`config.mk`:
```
export PLATFORM = ihp-sg13g2
export DESIGN_NAME = control_sequencer
export DESIGN_NICKNAME = d
export VERILOG_FILES = /design/src/rtl/control_sequencer.sv
export SDC_FILE = /design/constraint.sdc
export NUM_CORES = 1
export LEC_CHECK = 0
export ABC_AREA = 1
export BUFFER_PORTS_ARGS = -buffer_cell sg13g2_buf_2
export CAP_MARGIN = 20
export CELL_PAD_IN_SITES_DETAIL_PLACEMENT = 1
export CELL_PAD_IN_SITES_GLOBAL_PLACEMENT = 1
export CORE_AREA = 18 18 81 84
export DETAILED_ROUTE_END_ITERATION = 8
export DIE_AREA = 0 0 99 102
export PLACE_DENSITY_LB_ADDON = 0.15
export REMOVE_ABC_BUFFERS = 1
export SLEW_MARGIN = 20
export SYNTH_ARGS = -nofsm -noshare
export SYNTH_HDL_FRONTEND = slang
export SYNTH_SLANG_ARGS = --single-unit
export TNS_END_PERCENT = 30
```
`constraint.sdc`:
```
create_clock -name clock -period 1.8 [get_ports clock]
set_input_delay 0.09 -clock clock [delete_from_list [all_inputs] [get_ports clock]]
set_output_delay 0.09 -clock clock [all_outputs]
set_load 0.005 [all_outputs]
```
`src/rtl/control_sequencer.sv`:
```
// control_sequencer: hardwired Moore control unit for the 32-bit datapath.
// Steps fetch/decode/execute and drives every datapath and register strobe.
module control_sequencer (
  input  logic       clock,
  input  logic       reset,
  input  logic [4:0] opcode,
  input  logic       con_ff,
  input  logic       stop,
  output logic       PCout,
  output logic       PCin,
  output logic       IncPC,
  output logic       MARin,
  output logic       MDRin,
  output logic       MDRout,
  output logic       Read,
  output logic       Write,
  output logic       IRin,
  output logic       Yin,
  output logic       Zin,
  output logic       Zlowout,
  output logic       Cout,
  output logic       CONin,
  output logic       Gra,
  output logic       Grb,
  output logic       Grc,
  output logic       Rin,
  output logic       Rout,
  output logic       BAout,
  output logic [4:0] alu_op,
  output logic       run
);

  localparam logic [3:0] S_RESET = 4'd0;
  localparam logic [3:0] S_T0    = 4'd1;
  localparam logic [3:0] S_T1    = 4'd2;
  localparam logic [3:0] S_T2    = 4'd3;
  localparam logic [3:0] S_T3    = 4'd4;
  localparam logic [3:0] S_T4    = 4'd5;
  localparam logic [3:0] S_T5    = 4'd6;
  localparam logic [3:0] S_T6    = 4'd7;
  localparam logic [3:0] S_T7    = 4'd8;
  localparam logic [3:0] S_HALT  = 4'd9;

  localparam logic [4:0] ALU_ADD = 5'b00011;

  logic [3:0] state_q, state_d;
  logic       last;

  logic is_alu, is_addi, is_ldi, is_ld, is_st;
  logic is_br, is_halt, is_nop, is_mem, is_short;

  assign is_alu   = opcode inside {5'b00011, 5'b00100,
                                   5'b00101, 5'b00110};
  assign is_addi  = (opcode == 5'b01100);
  assign is_ldi   = (opcode == 5'b00001);
  assign is_ld    = (opcode == 5'b00000);
  assign is_st    = (opcode == 5'b00010);
  assign is_br    = (opcode == 5'b10010);
  assign is_halt  = (opcode == 5'b11011);
  assign is_mem   = is_ld | is_st;
  assign is_short = is_alu | is_addi | is_ldi;
  assign is_nop   = ~(is_short | is_mem | is_br | is_halt);

  // State register; reset aborts any step immediately
  always_ff @(posedge clock) begin
    if (reset) state_q <= S_RESET;
    else       state_q <= state_d;
  end

  // Step sequencing; stop only redirects the final step of an instruction
  always_comb begin
    state_d = state_q;
    last    = 1'b0;
    unique case (state_q)
      S_RESET: state_d = S_T0;
      S_T0:    state_d = S_T1;
      S_T1:    state_d = S_T2;
      S_T2:    state_d = S_T3;
      S_T3: begin
        if (is_halt)     state_d = S_HALT;
        else if (is_nop) last    = 1'b1;
        else             state_d = S_T4;
      end
      S_T4:    state_d = S_T5;
      S_T5: begin
        if (is_short) last    = 1'b1;
        else          state_d = S_T6;
      end
      S_T6: begin
        if (is_br) last    = 1'b1;
        else       state_d = S_T7;
      end
      S_T7:    last    = 1'b1;
      S_HALT:  state_d = S_HALT;
      default: state_d = S_RESET;
    endcase
    if (last) state_d = stop ? S_HALT : S_T0;
  end

  // Strobe generation from current step and opcode class
  always_comb begin
    PCout = 1'b0; PCin = 1'b0; IncPC = 1'b0;
    MARin = 1'b0; MDRin = 1'b0; MDRout = 1'b0;
    Read = 1'b0; Write = 1'b0; IRin = 1'b0;
    Yin = 1'b0; Zin = 1'b0; Zlowout = 1'b0;
    Cout = 1'b0; CONin = 1'b0;
    Gra = 1'b0; Grb = 1'b0; Grc = 1'b0;
    Rin = 1'b0; Rout = 1'b0; BAout = 1'b0;
    alu_op = 5'b00000;
    run = 1'b0;
    unique case (state_q)
      S_T0: begin
        run = 1'b1;
        PCout = 1'b1; MARin = 1'b1;
        IncPC = 1'b1; Zin = 1'b1;
      end
      S_T1: begin
        run = 1'b1;
        Zlowout = 1'b1; PCin = 1'b1;
        Read = 1'b1; MDRin = 1'b1;
      end
      S_T2: begin
        run = 1'b1;
        MDRout = 1'b1; IRin = 1'b1;
      end
      S_T3: begin
        run = 1'b1;
        if (is_alu | is_addi) begin
          Grb = 1'b1; Rout = 1'b1; Yin = 1'b1;
        end else if (is_ldi | is_mem) begin
          Grb = 1'b1; BAout = 1'b1; Yin = 1'b1;
        end else if (is_br) begin
          Gra = 1'b1; Rout = 1'b1; CONin = 1'b1;
        end
      end
      S_T4: begin
        run = 1'b1;
        if (is_alu) begin
          Grc = 1'b1; Rout = 1'b1; Zin = 1'b1;
          alu_op = opcode;
        end else if (is_addi | is_ldi | is_mem) begin
          Cout = 1'b1; Zin = 1'b1;
          alu_op = ALU_ADD;
        end else if (is_br) begin
          PCout = 1'b1; Yin = 1'b1;
        end
      end
      S_T5: begin
        run = 1'b1;
        if (is_short) begin
          Zlowout = 1'b1; Gra = 1'b1; Rin = 1'b1;
        end else if (is_mem) begin
          Zlowout = 1'b1; MARin = 1'b1;
        end else if (is_br) begin
          Cout = 1'b1; Zin = 1'b1;
          alu_op = ALU_ADD;
        end
      end
      S_T6: begin
        run = 1'b1;
        if (is_ld) begin
          Read = 1'b1; MDRin = 1'b1;
        end else if (is_st) begin
          Gra = 1'b1; Rout = 1'b1; MDRin = 1'b1;
        end else if (is_br) begin
          Zlowout = 1'b1; PCin = con_ff;
        end
      end
      S_T7: begin
        run = 1'b1;
        if (is_ld) begin
          MDRout = 1'b1; Gra = 1'b1; Rin = 1'b1;
        end else if (is_st) begin
          Write = 1'b1;
        end
      end
      default: run = 1'b0;
    endcase
  end

endmodule

```
==> results of run 1 <==
## cells in the final DEF (no fill, tap or decap), drive strengths merged
master / count
nor4: 4
or3: 1
o21ai: 8
nand3: 11
nand2b: 2
tielo: 2
nor3: 7
inv: 19
nor2b: 8
buf: 35
tiehi: 4
a22oi: 1
nand2: 26
nor2: 16
a21oi: 3
dfrbpq: 4
## logic make-up (layout without fill, tap and decap cells)
group                  count (synthesis)  after routing  share of synthesized area [%]
buffers and inverters                 21             54                           11.6
DFF                                    4              4                           16.7
and+or+nand+nor                       75             75                           60.6
other                                  2              6                           1.24
AOI/OAI and AO/OA                     12             12                           9.89
## power by group through the flow
stage / clock [W] / combinational (W) / sequential [W]
CTS: 0.0000576 / 0.000133 / 0.000144
finish: 0.0000549 / 0.000129 / 0.000144
global route: 0.0000617 / 0.000147 / 0.000145
detailed placement: 0 / 0.000132 / 0.000145
floorplan: 0 / 0.0000723 / 0.000143
global placement: 0 / 0.000130 / 0.000144
## metal layers
layer / track usage [%] / vias up
Metal5: 0 / -
Metal4: 0 / 0
Metal3: 7.40 / 13
Metal2: 12.3 / 379
Metal1: - / 434
## final cells by class
class,count,area share (%)
multi-input combinational,87,54.9
inverter,19,8.07
clock buffer,3,1.81
timing repair buffer,32,19.3
tie,6,2.89
sequential,4,13.0
## worst paths after layout
check	slack, ps	depth (start not counted)	end	from
setup reg to reg	760	8	state_q[3]	state_q[0]
hold / removal	80	2	state_q[0]	reset
setup / recovery	570	8	Rout	state_q[3]
hold reg to reg	450	3	state_q[1]	state_q[3]
## stage by stage
stage          power [W]  utilization [%]  area, um2
5_1_grt         0.000354             37.6       1510
6_report        0.000328             37.6       1510
3_5_place_dp    0.000277             36.9       1480
4_1_cts         0.000334             37.6       1510
2_1_floorplan   0.000215                -       1190
3_3_place_gp    0.000274             36.9       1480
## worst max-delay path, stage by stage (launching register included)
cell and delay (ps):
dfrbpq_1 230, inv_4 60, nand2_2 100, nor3_2 190
nand2_2 130, inv_1 70, nor2_1 40, o21ai_1 80
buf_2 90
==> results.md, run 1 <==
* Outcome: complete, no violations
* Layout Cells excl Fill at 151
* CTS clk-pin slew, worst paths at 30 ps
* Fin Setup TNS at 0 ps
* Sequential area share after synthesis at 16.7%
* # port buffers at 32
* P_leak at 142 nW
* Switching fraction of total power at 32.2%
* Via density at 5.47
* Ant diodes at 0
* Endpoints failing setup at 0
* Fin. Hold Viols at 0
* Net Switching at 0.000106 W
* WL/cell at 22.8 um
* Clk pwr share at 16.7%
* Overall Global Routing Usage at 4.81%
* Cell taking the most area after synthesis: dfrbpq_1
* Mapped Cells at 114
* Synthesized area per cell at 10.3 um2
* Clk buf depth at 2
* Core ar. at 0.00401 mm2
* Cell count after placement at 148
* Total iterations of the first detailed-routing run at 4
* Die area at 0.0101 mm2
* Proportion of layout cells with a drive suffix above 1 at 42.4%
* Antenna Violating Nets Remaining at 0
* Worst hold slack at 80.8 ps
* CP Data Arrival Time at 1140 ps
* CP Data Required Time at 1710 ps
* Cts hold-fix bufs at 0
* Initial antenna violation count at 0
* Synth cell count leaders: nand2_1, inv_1, nand3_1, nor2_1, o21ai_1
* PnR worst setup slack at 573 ps
* Worst-Skew Late Latency at 140 ps
* Initial drt markers at 50
* Largest Register: state_q
* RSZ-0062 raised after global routing: no
* Vias in the first global route at 855
* Largest registers: state_q: 4 flops
* Internal power at 0.000223 W
* GPL Wtd Cong at 0.486
* PwrDens at 218 mW/mm2
* Register share of total power at 43.9%
* Synthesized area at 0.00117 mm2
* Layout Nets at 162
* Yosys top cell area share at 16.7%
* Total gr overflow at 0
* Final Slew Violations at 0
* Die Ht at 102 um
* Root Driver: buf_2
* Tmin final at 1230 ps
* Via count at 826
* CP Max Fanout at 5
* Multi-input gate area at 827 um2
* Row count at 17
* Global-route wire length before repair at 5460 um
* Tap cells at 0
* Fin crit share at 68.2%
* CTS Sinks at 4
* Largest net degree at the start of global routing at 8
* Total wire length at 3450 um
* Synth cell types at 24
* Crit path capture type: output pin
* WL Metal3 at 1490 um
* Sequential standard cell area at 196 um2
* Worst-margin pin slew at 256 ps
* Top-count cell post-synth: nand2_1
* PostCTS Resize Cnt at 0
* TritonCTS clock tree: built
* DP Worst Slack at 728 ps
* Max Cap Viol at 0
* Peak VDD IR at 1.84 mV
* Synth Flop Type: dfrbpq_1
* Metal2 WL at 1930 um
* Ys Warns at 1
* I/O Pins at 35
* Residual DRC at 0
* Die Wd at 99 um
* Yosys reg bits at 4
* Startpoint types: flip-flop
* Worst min-delay path class: input pin to flip-flop
* Comb pwr share at 39.4%
* P&R area growth vs syn at 28.3%
* Clock Skews at 2.05 ps
* Metal4 Wirelength at 33 um
* Max reg flops at 4
* DP HPWL at 3000 um
* Post-CTS Setup Bufs at 0
* Initial Util at 29.3%
* Synth top area cells: dfrbpq_1, nand2_1, nand3_1
* Setup CP Type: flip-flop to output pin
* Max-fanout violation count at 0
* Layout fillers at 348
* # H-tree levels at 1
* Inserted Clock Buffers at 3
* Achievable clock frequency at 0.815 GHz
* Highest metal used: Metal4
* Slew margin rel. at 89.8%
Power figures use the tool's default switching activity.
==> run 2: changes to the inputs <==
- CORE_AREA: 18 18 81 84 -> not set
- CORE_UTILIZATION: not set -> 30
- DIE_AREA: 0 0 99 102 -> not set
- clock period: 1.8 -> 1 ns (I/O delays scaled with it)
==> run 2 against run 1 <==
Critical path depth stayed put. Cell count is 15% higher. Sequential share of layout area is 1.5 points lower. Critical path type unchanged. Non-clock buffer count is 22 higher. Via count is 6.1% higher. Clock power is 79% higher. Routed wire length is 12% higher. First-iteration DRC count is 38% lower. Register-to-register slack worse by 810 ps. The flow now finishes with violations (setup timing). Largest power group is now combinational logic. Combinational power is 120% higher. Highest routed layer unchanged. Die area is 5.8% lower.
==> results.md, run 2 (synthesis results as in run 1) <==
* Outcome: finished with violations
* Failing checks: setup timing
* Worst-margin pin slew at 206 ps
* Die Ht at 97.6 um
* Proportion of layout cells with a drive suffix above 1 at 50.9%
* Multi-input gate area at 891 um2
* Reg-to-reg slack, setup at -50 ps
* CP bufs+invs at 4
* Slew margin rel. at 91.8%
* Most frequent cells in the layout: buf_2, nand2_1, buf_1
* DP HPWL at 3200 um
* RSZ-0062 raised after global routing: yes
* Critical Path End: Rin
* Ant diodes at 0
* P_leak at 112 nW
* Cell count after placement at 159
* Most common cell after layout, fill and taps aside: buf_2
* CP most frequent cell: buf_2
* Total wire length at 3870 um
* Largest net degree at the start of global routing at 8
* Achievable clock frequency at 0.948 GHz
* WL Metal3 at 1760 um
* # port buffers at 32
* Tmin final at 1050 ps
* Initial Util at 31.3%
* CP cell instances: inv_4, nand2_2, buf_2, nor3_2, buf_2, nand2_2, nand2_1, buf_2
* Worst-Skew Late Latency at 130 ps
* WL/cell at 22.4 um
* CTS clk-pin slew, worst paths at 30 ps
* Fin. Hold Viols at 0
* Total iterations of the first detailed-routing run at 4
* Die Wd at 97.6 um
* Max reg flops at 4
* Antenna Violating Nets Remaining at 0
* Sequential standard cell area at 201 um2
* Final Slew Violations at 0
* Layout Nets at 184
* Largest Register: state_q
* # H-tree levels at 1
* Residual DRC at 0
* Crit path capture type: output pin
* Crit path max-delay family: simple AND/OR/NAND/NOR gates
* PnR worst setup slack at -54.4 ps
* Layout fillers at 323
* Global-route wire length before repair at 6000 um
* Max Cap Viol at 0
* GPL Wtd Cong at 0.514
* Fin crit share at 105%
* DP Worst Slack at -30.5 ps
* Inserted Clock Buffers at 3
* Core ar. at 0.00374 mm2
* Reg2reg path depth at 11
* Vias in the first global route at 981
* Largest registers: state_q: 4 flops
* Row count at 16
* CTS Sinks at 4
* Metal4 Wirelength at 14 um
* R2R Path Start: state_q[3]
* Worst min-delay path class: input pin to flip-flop
* Setup CP Type: flip-flop to output pin
* Tap cells at 0
* Clock Skews at 2.32 ps
* Layout Cells excl Fill at 173
* Max-fanout violation count at 0
* Total gr overflow at 0
* Critical path depth in cells at 8
* Critical Path Max Stage Delay at 190 ps
* Critical R2R Capture: state_q[3]
* TritonCTS clock tree: built
* P&R area growth vs syn at 49.5%
* Initial antenna violation count at 0
* Die area at 0.00952 mm2
* Worst Setup SP: state_q[3]
* Endpoints failing setup at 12
* Clk buf depth at 2
* PwrDens at 366 mW/mm2
* CP Data Required Time at 950 ps
* Root Driver: buf_2
* Startpoint types: flip-flop
* Slowest CP cell: dfrbpq_2
* Peak VDD IR at 4.31 mV
* Metal2 WL at 2100 um
* I/O Pins at 35
* CP Data Arrival Time at 1000 ps
* Via density at 5.06
* Via count at 876
* Initial drt markers at 31
* Overall Global Routing Usage at 5.75%
* CP Max Fanout at 4
[run 2: worst register-to-register path, stage delays in order (launching register included)]
cell	delay (ps)
dfrbpq_2	190
inv_4	30
nand2_2	80
buf_1	90
nor2_2	100
inv_2	70
buf_2	90
nor2_1	70
nor3_1	50
nand3_1	60
nand2_1	60
nor2b_2	40
[run 2: timing repair]
item / in CTS / in global routing
pin swaps: 9 / 5
setup buffers: 10 / 1
hold buffers: 0 / 0
resized for setup: 13 / 9
endpoints found under the setup margin: 21 / 23
[run 2: where the power goes]
group          internal (W)  total [W]  switching (W)
Clock             0.0000584  0.0000980      0.0000394
Sequential         0.000245   0.000259      0.0000144
Combinational      0.000127   0.000286       0.000159
[run 2: final cells by class]
| class | count | area share, % |
|---|---|---|
| inverter | 19 | 7.24 |
| clock buffer | 3 | 1.55 |
| multi-input combinational | 87 | 50.8 |
| tie | 6 | 2.48 |
| sequential | 4 | 11.5 |
| timing repair buffer | 54 | 26.5 |
[run 2: through the flow]
| stage | hold slack [ps] | TNS (ps) | instance area (um2) | total power, W | utilization, % |
|---|---|---|---|---|---|
| final | 36.1 | -347 | 1750 | 0.000643 | 46.9 |
| after global routing | 25.2 | -2010 | 1750 | 0.000694 | 46.9 |
| after CTS | 34.6 | -367 | 1700 | 0.000638 | 45.4 |
| after detailed placement | 175 | -51.8 | 1560 | 0.000511 | 41.6 |
| after global placement | 175 | 0 | 1560 | 0.000503 | 41.6 |
| after floorplan | 106 | 0 | 1190 | 0.000387 | - |
[run 2: worst min-delay path by stage]
stage               startpoint          to  slack [ps]  cells after the start
floorplan                reset  state_q[0]         110                      1
CTS                      reset  state_q[0]          30                      2
finish                   reset  state_q[0]          40                      2
global route             reset  state_q[0]          30                      2
detailed placement       reset  state_q[0]         180                      2
global placement         reset  state_q[0]         170                      2
[run 2: per-layer routing]
| metal | part of all wire [%] | up-vias | track usage (%) |
|---|---|---|---|
| Metal1 | - | 481 | - |
| Metal2 | 54 | 393 | 14.1 |
| Metal3 | 45 | 2 | 9.48 |
| Metal4 | 0.36 | 0 | 0 |
| Metal5 | 0 | - | 0 |
